## src/rtl/apb_pkg.sv

```systemverilog
// Shared types and default widths for the APB requester.
// Holds the FSM state encoding and the default address/data widths.
package apb_pkg;

  typedef enum logic [1:0] {
    APB_IDLE,
    APB_SETUP,
    APB_ACCESS
  } apb_state_t;

  localparam int APB_ADDR_W = 8;
  localparam int APB_DATA_W = 32;

endpackage

```

## src/rtl/apb_master.sv

```systemverilog
// APB requester: turns single-beat valid/ready commands into APB
// SETUP/ACCESS transfers and returns PRDATA/PSLVERR on a response strobe.
// Ports: PCLK, PRESET (sync, active high); cmd_valid/ready/write/addr/wdata;
// rsp_valid/rdata/err/timeout; PSEL/PENABLE/PWRITE/PADDR/PWDATA out;
// PRDATA/PREADY/PSLVERR in.
// Optional watchdog on ACCESS wait states: APB_MASTER_TIMEOUT_EN.
module apb_master
  import apb_pkg::*;
#(
  parameter int ADDR_W         = APB_ADDR_W,
  parameter int DATA_W         = APB_DATA_W,
  parameter int TIMEOUT_CYCLES = 16
) (
  input  logic              PCLK,
  input  logic              PRESET,
  input  logic              cmd_valid,
  output logic              cmd_ready,
  input  logic              cmd_write,
  input  logic [ADDR_W-1:0] cmd_addr,
  input  logic [DATA_W-1:0] cmd_wdata,
  output logic              rsp_valid,
  output logic [DATA_W-1:0] rsp_rdata,
  output logic              rsp_err,
  output logic              rsp_timeout,
  output logic              PSEL,
  output logic              PENABLE,
  output logic              PWRITE,
  output logic [ADDR_W-1:0] PADDR,
  output logic [DATA_W-1:0] PWDATA,
  input  logic [DATA_W-1:0] PRDATA,
  input  logic              PREADY,
  input  logic              PSLVERR
);

  apb_state_t state;
  apb_state_t state_n;

  logic              cmd_ready_n;
  logic              psel_n;
  logic              penable_n;
  logic              pwrite_n;
  logic [ADDR_W-1:0] paddr_n;
  logic [DATA_W-1:0] pwdata_n;
  logic              rsp_valid_n;
  logic [DATA_W-1:0] rsp_rdata_n;
  logic              rsp_err_n;

  logic accept;
  logic done;
  logic abort;

  // cmd_ready is registered, so it is low in the reset cycle
  // and the IDLE check only guards against illegal encodings.
  assign accept = (state == APB_IDLE) && cmd_valid && cmd_ready;
  assign done   = (state == APB_ACCESS) && PREADY;

`ifdef APB_MASTER_TIMEOUT_EN
  localparam int CNT_W = $clog2(TIMEOUT_CYCLES + 1);

  logic [CNT_W-1:0] wd_cnt;
  logic [CNT_W-1:0] wd_cnt_n;
  logic             tmo_q;
  logic             tmo_n;

  // Abort on the edge the stall count would reach the limit;
  // a PREADY on that same edge takes priority through done.
  assign abort = (state == APB_ACCESS) && !PREADY &&
                 (wd_cnt == CNT_W'(TIMEOUT_CYCLES - 1));

  always_comb begin
    wd_cnt_n = wd_cnt;
    if (accept) begin
      wd_cnt_n = '0;
    end else if ((state == APB_ACCESS) && !PREADY) begin
      wd_cnt_n = wd_cnt + CNT_W'(1);
    end
  end

  always_comb begin
    tmo_n = tmo_q;
    if (done) begin
      tmo_n = 1'b0;
    end else if (abort) begin
      tmo_n = 1'b1;
    end
  end

  always_ff @(posedge PCLK) begin
    if (PRESET) begin
      wd_cnt <= '0;
      tmo_q  <= 1'b0;
    end else begin
      wd_cnt <= wd_cnt_n;
      tmo_q  <= tmo_n;
    end
  end

  assign rsp_timeout = tmo_q;
`else
  logic unused_tmo;

  assign abort       = 1'b0;
  assign unused_tmo  = (TIMEOUT_CYCLES != 0);
  assign rsp_timeout = 1'b0;
`endif

  always_comb begin
    state_n     = state;
    cmd_ready_n = 1'b0;
    psel_n      = PSEL;
    penable_n   = PENABLE;
    pwrite_n    = PWRITE;
    paddr_n     = PADDR;
    pwdata_n    = PWDATA;
    rsp_valid_n = 1'b0;
    rsp_rdata_n = rsp_rdata;
    rsp_err_n   = rsp_err;

    unique case (state)
      APB_IDLE: begin
        cmd_ready_n = 1'b1;
        psel_n      = 1'b0;
        penable_n   = 1'b0;
        if (accept) begin
          state_n     = APB_SETUP;
          cmd_ready_n = 1'b0;
          psel_n      = 1'b1;
          pwrite_n    = cmd_write;
          paddr_n     = cmd_addr;
          pwdata_n    = cmd_wdata;
        end
      end
      APB_SETUP: begin
        state_n   = APB_ACCESS;
        psel_n    = 1'b1;
        penable_n = 1'b1;
      end
      APB_ACCESS: begin
        if (done || abort) begin
          state_n     = APB_IDLE;
          cmd_ready_n = 1'b1;
          psel_n      = 1'b0;
          penable_n   = 1'b0;
          rsp_valid_n = 1'b1;
          rsp_err_n   = done ? PSLVERR : 1'b1;
          rsp_rdata_n = (done && !PWRITE) ? PRDATA : '0;
        end
      end
      default: begin
        state_n   = APB_IDLE;
        psel_n    = 1'b0;
        penable_n = 1'b0;
      end
    endcase
  end

  always_ff @(posedge PCLK) begin
    if (PRESET) begin
      state     <= APB_IDLE;
      cmd_ready <= 1'b0;
      PSEL      <= 1'b0;
      PENABLE   <= 1'b0;
      PWRITE    <= 1'b0;
      PADDR     <= '0;
      PWDATA    <= '0;
      rsp_valid <= 1'b0;
      rsp_rdata <= '0;
      rsp_err   <= 1'b0;
    end else begin
      state     <= state_n;
      cmd_ready <= cmd_ready_n;
      PSEL      <= psel_n;
      PENABLE   <= penable_n;
      PWRITE    <= pwrite_n;
      PADDR     <= paddr_n;
      PWDATA    <= pwdata_n;
      rsp_valid <= rsp_valid_n;
      rsp_rdata <= rsp_rdata_n;
      rsp_err   <= rsp_err_n;
    end
  end

endmodule
```

## config.mk

```make
export PLATFORM = ihp-sg13g2
export DESIGN_NAME = apb_master
export DESIGN_NICKNAME = d
export VERILOG_FILES = /design/src/rtl/apb_pkg.sv /design/src/rtl/apb_master.sv
export SDC_FILE = /design/constraint.sdc
export NUM_CORES = 1
export LEC_CHECK = 0
export BUFFER_PORTS_ARGS = -buffer_cell sg13g2_buf_4
export CAP_MARGIN = 10
export CELL_PAD_IN_SITES_DETAIL_PLACEMENT = 1
export CELL_PAD_IN_SITES_GLOBAL_PLACEMENT = 1
export CORE_UTILIZATION = 40
export DETAILED_ROUTE_END_ITERATION = 10
export HOLD_SLACK_MARGIN = 0.06
export MAX_ROUTING_LAYER = Metal4
export PLACE_DENSITY_LB_ADDON = 0.1
export SLEW_MARGIN = 30
export SYNTH_ARGS = -nofsm -noshare
export SYNTH_HDL_FRONTEND = slang
export SYNTH_SLANG_ARGS = --single-unit
```

## constraint.sdc

```tcl
create_clock -name PCLK -period 2.4 [get_ports PCLK]
set_input_delay 0 -clock PCLK [delete_from_list [all_inputs] [get_ports PCLK]]
set_output_delay 0 -clock PCLK [all_outputs]
set_load 0.005 [all_outputs]
```

Word level (Yosys, flattened, before mapping)
Index checks and enable logic that the tools add are counted.
{"block": "op_classes", "n_eq_ne": 4, "n_bitwise": 1, "n_mux": 11, "reduce_logical": 10}
{"op": "2-to-1 mux 32 bit", "count": 1}
{"op": "case mux 2 bit (3 select lines)", "count": 1}
{"op": "AND reduction 2 bit", "count": 3}
{"op": "logical AND 1 bit", "count": 4}
{"op": "2-to-1 mux 1 bit", "count": 4}
{"op": "2-to-1 mux 2 bit", "count": 2}
{"op": "inequality test 2 bit (second input constant)", "count": 2}
{"op": "case mux 1 bit (2 select lines)", "count": 2}
{"op": "case mux 1 bit (3 select lines)", "count": 1}
{"op": "equality test 2 x 1 -> 1 bit (second input constant)", "count": 1}
{"op": "equality test 2 bit (second input constant)", "count": 1}
{"op": "logical NOT 2 bit", "count": 1}
{"op": "OR reduction 2 bit", "count": 1}
{"op": "logical NOT 1 bit", "count": 1}
{"op": "inverter 1 bit", "count": 1}
{"block": "word_totals", "ff_bits": 80, "wordCells": 36, "out_inout_bits": 79, "in_bits": 78}

Longest topological paths before layout
Gate-level depths: netlist (run 1).
{"block": "logic_depth", "word_depth": 5, "ltp_mapped": 5, "ltp_nobuf": 3}

Worst setup path after synthesis (run 1)
Ideal clock, no wire load.
{"block": "synth_path", "kind": "reg-to-reg", "startpoint": "reg state[1]", "endpoint": "reg PWDATA[0]", "arrival_ns": 0.732, "setup_time_ns": 0.122, "path_buffers": 2, "slack_ns": 1.546, "stages_incl_launch_ff": 6, "period_less_slack_ns": 0.854, "cell_sequence": "dfrbpq_1 nor2_1 nor2b_2 buf_8 buf_8 mux2_1"}
{"block": "synth_via", "elab_chain_cells": 4}
{"item": "start, declared", "line": "apb_master.sv:35", "source": "apb_state_t state;"}
{"item": "start signal, assigned", "line": "apb_master.sv:170", "source": "state <= state_n;"}
{"item": "logical NOT 2 bit (*)", "line": "apb_master.sv:54, apb_master.sv:119"}
{"item": "logical AND 1 bit (2 in a row)", "line": "apb_master.sv:54", "source": "assign accept = (state == APB_IDLE) && cmd_valid && cmd_ready;"}
{"item": "AND reduction 2 bit (no line) (*)"}
{"item": "end signal, assigned", "line": "apb_master.sv:176", "source": "PWDATA <= pwdata_n;"}
{"item": "end, declared", "line": "apb_master.sv:29", "source": "output logic [DATA_W-1:0] PWDATA,"}
Mark *: on every way between the ends. The rest lies on a longest branch, timed or not.
A chain may end at the register's enable or synchronous reset.

Worst setup path after layout (run 1)
{"block": "layout_path", "startpoint": "reg state[1]", "endpoint": "reg PWDATA[25]"}
The elaborated chain is that of the path after synthesis.

==> results of run 1 <==
-- flip-flops by register name, indices dropped and copies added, names as in the netlist --
name and cells:
PENABLE 1, rsp_valid 1, PSEL 1, cmd_ready 1
PADDR 8, PWRITE 1, rsp_rdata 32, PWDATA 32
state 2, rsp_err 1
-- power by group through the flow --
stage / Sequential (mW) / Combinational (mW) / Clock (mW)
2_1_floorplan: 1.89 / 0.153 / 0
3_3_place_gp: 1.90 / 0.286 / 0
3_5_place_dp: 1.90 / 0.291 / 0
4_1_cts: 1.88 / 0.377 / 0.863
5_1_grt: 1.89 / 0.417 / 0.909
6_report: 1.88 / 0.386 / 0.833
-- worst register-to-register path, delay by kind of cell (launching register included) --
| family | cells | stage delay, ps |
|---|---|---|
| buffers and inverters | 3 | 850 |
| and+or+nand+nor | 2 | 260 |
| muxes | 1 | 210 |
| DFF | 1 | 220 |
-- logic make-up after synthesis --
kind of cell | after synthesis | share of synthesized area
buffers and inverters | 31 | 0.0466
muxes | 42 | 0.108
and+or+nand+nor | 193 | 0.240
DFF | 80 | 0.556
other | 2 | 0.00206
AOI/OAI and AO/OA | 36 | 0.0471
-- final cells by class --
class                   instances  area (um2)
inverters                       1        5.44
fillers                      1018        5450
flip-flops and latches         80        3920
multi-input cells             271        2790
clock buffers                  17         392
repair buffers                277        3880
tie cells                      81         588
-- path summary, 6_finish.rpt --
kind                               end  slack [ps]
min            PWDATA[27]$_SDFFE_PP0P_         110
max reg2reg    PWDATA[25]$_SDFFE_PP0P_         740
min reg2reg  rsp_rdata[7]$_SDFFE_PP0P_         300
max            PWDATA[25]$_SDFFE_PP0P_         740
-- layer usage --
layer,GRT usage,vias up,wire (um)
Metal4,0.000969,0,217
Metal5,-,-,0
Metal2,0.257,1530,11400
Metal3,0.125,28,6940
Metal1,-,1892,-
-- stage by stage --
step / instance area [um2] / setup slack [ps] / utilization
2_1_floorplan: 7620 / 1550 / -
3_3_place_gp: 9840 / 1190 / 0.578
3_5_place_dp: 9840 / 1120 / 0.578
4_1_cts: 11600 / 751 / 0.680
5_1_grt: 11600 / 651 / 0.680
6_report: 11600 / 744 / 0.680
-- timing repair --
| action | CTS | global route |
|---|---|---|
| hold buffers | 82 | 0 |
| gates resized for setup | 0 | 0 |
| endpoints found under the hold margin | 78 | 0 |
-- cell usage in the layout, fill, tap and decap left out, drive strengths merged, types with 3 or more instances in the layout --
cell type	netlist	final
a21oi	34	34
mux2	42	42
nand2	34	34
nor2	3	3
tiehi	1	80
dlygate4sd3	0	82
nand2b	35	35
nor2b	115	115
and2	3	3
dfrbpq	80	80
buf	30	212
==> results.ini, run 1 <==
[outcome]
status = complete, but fails checks
violations = max-fanout violations

[critical_path]
critPathMaxStageDelay_ps = 390
startpoint = state[1]$_SDFFE_PP0P_
cp_top_family = buffers and inverters
path_class = reg -> reg
path_max_fanout = 8
crit_buf_inv = 3
reg2reg_depth = 6
worst_setup_path_end_kind = flop
r2r-start = state[1]$_SDFFE_PP0P_
crit_chain = nor2_1 > nor2b_2 > buf_1 > buf_1 > mux2_1 > dlygate4sd3_1
start_kind = flop
worstPathRequired_ps = 2610
cp.arrival_ps = 1870
crit_path_top_delay_cell = dlygate4sd3_1
crit_top_cell = buf_1
crit_cells = 6

[logic_synthesis]
ys_seq_area_frac = 0.556
synth_area_leaders = dfrbpq_1 (56%), nor2b_1 (15%), mux2_1 (11%)
yosys_register_bits = 80
yosysTopAreaCell = dfrbpq_1
synth.most_common_cell = nor2b_1
netlist_top_cells_count = nor2b_1 (114), dfrbpq_1 (80), mux2_1 (42)
syn_inst = 384
synth.avg_cell_area_um2 = 18.4
synth-main-ff-cell = dfrbpq_1
syn_area_um2 = 7050
synth.distinct_cells = 21
ys_warn_count = 1
synth_top_cell_area_share = 0.556

[power_and_ir_drop]
power.switching_mw = 0.478
seq_power_share = 0.607
clkPwrFrac = 0.268
max-vdd-ir-drop_mv = 5.72
p_int_mw = 2.62
swShare = 0.154
p_leak_nw = 378
comb_power_share = 0.125
total_power_mw = 3.10
power.density_nw_per_um2 = 268

[final_layout]
antenna_cells = 0
fin_nets = 807
stdcell_count = 727
area_growth_pct = 64.1
drive_gt1_frac = 0.238

[clocking]
cts.sinks = 80
clk_pin_slew_ps = 30
numCtsBuffers = 17
cts_tree = built
postCtsSetupRepairBufs = 0
insertion_delay_ps = 330
cts_max_level = 4
clockBufferDepth = 2
cts_root_buffer = buf_4

[min_path]
hold_path.class = in -> reg
worstHoldStart = PRESET
hold_path_depth = 4

[global_route]
grt_usage = 0.127
grt_max_degree = 17
overflow = 0
grt_pass1_wl_mm = 28.9
antenna_found_initial = 0
grt_pass1_vias = 3942

[floorplan]
core_um2 = 17000
dieWidth_um = 168
rows = 34
dieArea_um2 = 28100
initial_core_util = 0.414
taps = 0
pin_count = 157
dieHeight_um = 168

[timing]
relSlewSlack = 0.905
whs_ps = 112
finalHoldViolCount = 0
slew_violations = 0
fanout_violations = 1
final.setup_skew_ps = 3.72
setup_tns_ps = 0
fin_crit_ps = 1660
setup_viol = 0
max_freq_ghz = 0.604
min_period_over_period = 0.690
rsz0062_at_grt = false
worstMarginPinSlew_ps = 238

[routing]
drt_iter0_markers = 116
route.detailed.drc = 0
viasPerCell = 4.75
routed_wl_mm = 18.6
vias = 3450
antenna_left = 0
firstDrtPassIters = 4
wl_per_cell_um = 25.5

[placement]
gp_congestion = 0.633
dp_hpwl_mm = 12.8
dp_cells = 628
io_buffer_count = 155

[flow_run]
max_cap_viol_count = 0

Power figures use the tool's default switching activity.
==> inputs of run 2 (changes only) <==
clock period = 1.65 ns   (was 2.4 ns; I/O delays follow)
==> run 2 against run 1 <==
  * Via count increased by 5.2%
  * The flow still finishes with violations (max-fanout violations)
  * Non-clock buffer count up 13
  * First-iteration DRC count fell by 0.86%
  * Final cell count up 1.8%
  * Largest cell class is now buffers
  * Clock power is 44% higher
  * Critical path depth decreased by 1
==> results.ini, run 2 (same netlist as run 1, synthesis figures left out) <==
[timing]
fin_crit_ps = 1480
relSlewSlack = 0.916
slew_violations = 0
setup_tns_ps = 0
finalHoldViolCount = 0
setup_viol = 0
setup_ws_ps = 175
fanout_violations = 1
whs_ps = 296
min_period_over_period = 0.894
final.setup_skew_ps = 9.71
max_freq_ghz = 0.678
worstMarginPinSlew_ps = 212
rsz0062_at_grt = false

[floorplan]
taps = 0
initial_core_util = 0.414
dieHeight_um = 168
dieArea_um2 = 28100
core_um2 = 17000
rows = 34
dieWidth_um = 168
pin_count = 157

[critical_path]
path_class = reg -> reg
critPathMaxStageDelay_ps = 380
path_max_fanout = 8
crit_path_top_delay_cell = dlygate4sd3_1
cp.arrival_ps = 1690
worstPathRequired_ps = 1870
start_kind = flop
worst_setup_path_end_kind = flop
crit_chain = nor2_1 > nor2b_2 > buf_2 > mux2_1 > dlygate4sd3_1

[final_layout]
stdcell_count = 740
final_cell_mix = buf_4 (158), nor2b_1 (114), dlygate4sd3_1 (92), dfrbpq_1 (80), tiehi (80)
antenna_cells = 0
mostFrequentLayoutCell = buf_4
drive_gt1_frac = 0.242
fillers = 1032
fin_nets = 820
area_growth_pct = 67.1
design_area_um2 = 11800
top_regs = PWDATA (32), rsp_rdata (32), PADDR (8)

[placement]
gp_congestion = 0.641
dp_cells = 631
dp_worst_setup_slack_ps = 409
dp_hpwl_mm = 13.2
io_buffer_count = 155
placed_area_um2 = 9880

[routing]
vias = 3629
drt_iter0_markers = 115
route.detailed.drc = 0
routed_wl_mm = 19.2
viasPerCell = 4.90
firstDrtPassIters = 4
wl_per_cell_um = 25.9
antenna_left = 0

[clocking]
cts.sinks = 80
clockBufferDepth = 2
cts_root_buffer = buf_4
clk_pin_slew_ps = 30
cts_max_level = 4
cts_tree = built
numCtsBuffers = 17
postCtsSetupRepairBufs = 0
insertion_delay_ps = 330

[global_route]
grt_pass1_wl_mm = 30.2
grt_max_degree = 17
antenna_found_initial = 0
grt_usage = 0.132
grt_pass1_vias = 4088
overflow = 0

[min_path]
hold_path.class = in -> reg

[power_and_ir_drop]
max-vdd-ir-drop_mv = 5.82
comb_power_share = 0.129
p_int_mw = 3.83
swShare = 0.153
power.density_nw_per_um2 = 384
clkPwrFrac = 0.266
seq_power_share = 0.605
p_leak_nw = 361
power.switching_mw = 0.692

[outcome]
violations = max-fanout violations
status = complete, but fails checks

[flow_run]
max_cap_viol_count = 0

[run 2: cell count changes in the layout (fill, tap and decap cells not counted)]
cell / previous run / this run
buf_1: 40 / 37
buf_2: 0 / 4
buf_4: 156 / 158
dlygate4sd3_1: 82 / 92
[run 2: final cells by class]
class / count / area, um2 / area share
repair buffers: 290 / 4090 / 0.347
flip-flops and latches: 80 / 3920 / 0.333
multi-input cells: 271 / 2790 / 0.237
tie cells: 81 / 588 / 0.0499
clock buffers: 17 / 392 / 0.0333
inverters: 1 / 5.44 / 0.000462
[run 2: worst paths after layout]
check                                   from                         end  slack [ps]  cells after the start
hold reg to reg   rsp_rdata[13]$_SDFFE_PP0P_  rsp_rdata[13]$_SDFFE_PP0P_         300                      2
hold / removal                    PRDATA[14]  rsp_rdata[14]$_SDFFE_PP0P_         300                      5
setup reg to reg       state[1]$_SDFFE_PP0P_     PWDATA[21]$_SDFFE_PP0P_         170                      5
setup / recovery       state[1]$_SDFFE_PP0P_     PWDATA[21]$_SDFFE_PP0P_         170                      5
[run 2: power groups by stage]
stage | clock network, mW | registers (mW) | logic, mW
after floorplan | 0 | 2.76 | 0.223
after global placement | 0 | 2.76 | 0.417
after detailed placement | 0 | 2.77 | 0.427
after CTS | 1.24 | 2.74 | 0.567
after global routing | 1.31 | 2.74 | 0.629
final | 1.20 | 2.74 | 0.583
[run 2: routing by layer]
layer / vias to the layer above / global-route usage / wire length, um
Metal5: - / - / 0
Metal4: 0 / 0.00210 / 333
Metal3: 45 / 0.121 / 6940
Metal1: 1930 / - / -
Metal2: 1654 / 0.276 / 11900
[run 2: repair_timing]
item                                    CTS  global route
hold buffers                             92             0
hold endpoints to repair                 79             0
endpoints found under the setup margin    0             2
gates resized for setup                   0             1
[run 2: worst max-delay path, delay by kind of cell (launching register included)]
family                 cells  cell delay, ps
flip-flops                 1             230
multiplexers               1             190
AND/OR/NAND/NOR            2             350
buffers and inverters      2             590
[run 2: metrics by stage]
step | utilization | power, mW
finish | 0.692 | 4.52
global route | 0.692 | 4.68
CTS | 0.692 | 4.55
detailed placement | 0.580 | 3.19
global placement | 0.580 | 3.18
floorplan | - | 2.98
==> inputs of run 3 (changes only) <==
==> constraint.sdc (replaced) <==
create_clock -name PCLK -period 1.65 [get_ports PCLK]
set_input_delay 0.33 -clock PCLK [delete_from_list [all_inputs] [get_ports PCLK]]
set_output_delay 0.33 -clock PCLK [all_outputs]
set_load 0.1 [all_outputs]
==> run 3 against run 2 <==
  * The flow still finishes with violations (max-fanout violations)
  * Utilization is 8.7 points lower
  * Routed wire length is 18% lower
  * Final area is 13% lower
  * Register-to-register slack better by 300 ps
  * Die area stayed put
  * Global-route usage is 2.5 points lower
  * Sequential cell count stayed put
  * Critical path depth stayed put
  * Via count is 15% lower
  * Largest power group unchanged
==> results.ini, run 3 (same netlist as run 1, synthesis figures left out) <==
[timing]
setup_tns_ps = 0
worstMarginPinSlew_ps = 232
rsz0062_at_grt = false
fin_crit_ps = 1170
whs_ps = 204
finalHoldViolCount = 0
relSlewSlack = 0.907
setup_viol = 0
final.setup_skew_ps = 7.29
min_period_over_period = 0.710
max_freq_ghz = 0.854
slew_violations = 0
setup_ws_ps = 479
fanout_violations = 1

[power_and_ir_drop]
seq_power_share = 0.592
p_int_mw = 3.72
max-vdd-ir-drop_mv = 29.7
power.density_nw_per_um2 = 449
comb_power_share = 0.142
power.switching_mw = 0.904
clkPwrFrac = 0.266
total_power_mw = 4.63
p_leak_nw = 435
swShare = 0.195

[global_route]
grt_pass1_wl_mm = 24.5
antenna_found_initial = 0
grt_usage = 0.107
grt_max_degree = 17
grt_pass1_vias = 3571
overflow = 0

[routing]
dr_wl_metal4_um = 62
wl_per_cell_um = 24.0
metal3WireLength_mm = 6.36
vias = 3090
drt_iter0_markers = 78
route.detailed.drc = 0
firstDrtPassIters = 4
antenna_left = 0
routed_wl_mm = 15.7
metal2_length_mm = 9.23
viasPerCell = 4.74

[placement]
io_buffer_count = 155
gp_congestion = 0.641
dp_cells = 635
dp_hpwl_mm = 13.1
dp_worst_setup_slack_ps = 372

[critical_path]
critPathMaxStageDelay_ps = 230
cp.arrival_ps = 1380
crit_chain = nor2_1 > nor2b_2 > buf_2 > buf_2 > mux2_1
path_max_fanout = 8
worst_setup_path_end_kind = flop
crit_buf_inv = 2
cp_top_family = buffers and inverters
rrSetupSlack_ps = 480
crit_path_top_delay_cell = dfrbpq_1
crit_top_cell = buf_2
worstReg2RegEnd = PWDATA[29]$_SDFFE_PP0P_
reg2reg_depth = 5
path_class = reg -> reg
worstPathRequired_ps = 1860
start_kind = flop
r2r-start = state[1]$_SDFFE_PP0P_

[clocking]
numCtsBuffers = 17
cts.sinks = 80
insertion_delay_ps = 330
clk_pin_slew_ps = 30
hold_buffers = 0
cts_max_level = 4
cts_tree = built
cts_resized = 0
postCtsSetupRepairBufs = 0
cts_root_buffer = buf_4
clockBufferDepth = 2

[min_path]
hold_path_depth = 3
holdPathEnd = cmd_ready$_SDFF_PP0_
worstHoldStart = PREADY
hold_path.class = in -> reg

[floorplan]
dieWidth_um = 168
dieHeight_um = 168
pin_count = 157
dieArea_um2 = 28100
rows = 34
core_um2 = 17000
taps = 0
initial_core_util = 0.414

[final_layout]
drive_gt1_frac = 0.275
mostFrequentLayoutCell = buf_4
antenna_cells = 0
stdcell_count = 652
top_regs = PWDATA (32), rsp_rdata (32), PADDR (8)
final_cell_mix = buf_4 (156), nor2b_1 (114), dfrbpq_1 (80), tiehi (80), mux2_1 (42)
area_growth_pct = 46.0
fin_nets = 732

[flow_run]
max_cap_viol_count = 0

[outcome]
violations = max-fanout violations
status = complete, but fails checks

-- run 3: worst max-delay path by stage --
stage	from	endpoint	slack (ps)	depth (start not counted)
finish	state[1]$_SDFFE_PP0P_	PWDATA[29]$_SDFFE_PP0P_	480	5
global route	state[1]$_SDFFE_PP0P_	PWDATA[16]$_SDFFE_PP0P_	390	5
CTS	state[1]$_SDFFE_PP0P_	PWDATA[29]$_SDFFE_PP0P_	440	5
detailed placement	cmd_valid	PADDR[1]$_SDFFE_PP0P_	370	6
global placement	cmd_valid	PWDATA[25]$_SDFFE_PP0P_	400	6
floorplan	cmd_ready$_SDFF_PP0_	PWDATA[0]$_SDFFE_PP0P_	520	5
-- run 3: final cells by class --
| cell class | instances | area [um2] |
|---|---|---|
| inverters | 1 | 5.44 |
| fillers | 1108 | 6730 |
| repair buffers | 202 | 2600 |
| flip-flops and latches | 80 | 3920 |
| multi-input cells | 271 | 2790 |
| clock buffers | 17 | 392 |
| tie cells | 81 | 588 |
-- run 3: power by group through the flow --
stage	registers, mW	logic (mW)	clock network, mW
final	2.74	0.657	1.23
after global routing	2.74	0.697	1.35
after CTS	2.74	0.660	1.27
after detailed placement	2.77	0.658	0
after global placement	2.76	0.649	0
after floorplan	2.98	0.228	0
-- run 3: metal layers --
layer / track usage / vias up / part of all wire
Metal1: - / 1748 / -
Metal2: 0.206 / 1332 / 0.59
Metal3: 0.114 / 10 / 0.41
Metal4: 0 / 0 / 0.0040
Metal5: - / - / 0
-- run 3: worst reg2reg max path, delay by kind of cell (launching register included) --
family / cells / stage delay (ps)
buffers and inverters: 2 / 330
DFF: 1 / 230
muxes: 1 / 190
and+or+nand+nor: 2 / 320
-- run 3: per-stage QoR --
step | area, um2 | util
floorplan | 7620 | -
global placement | 9900 | 0.582
detailed placement | 9900 | 0.582
CTS | 10300 | 0.605
global route | 10300 | 0.605
finish | 10300 | 0.605
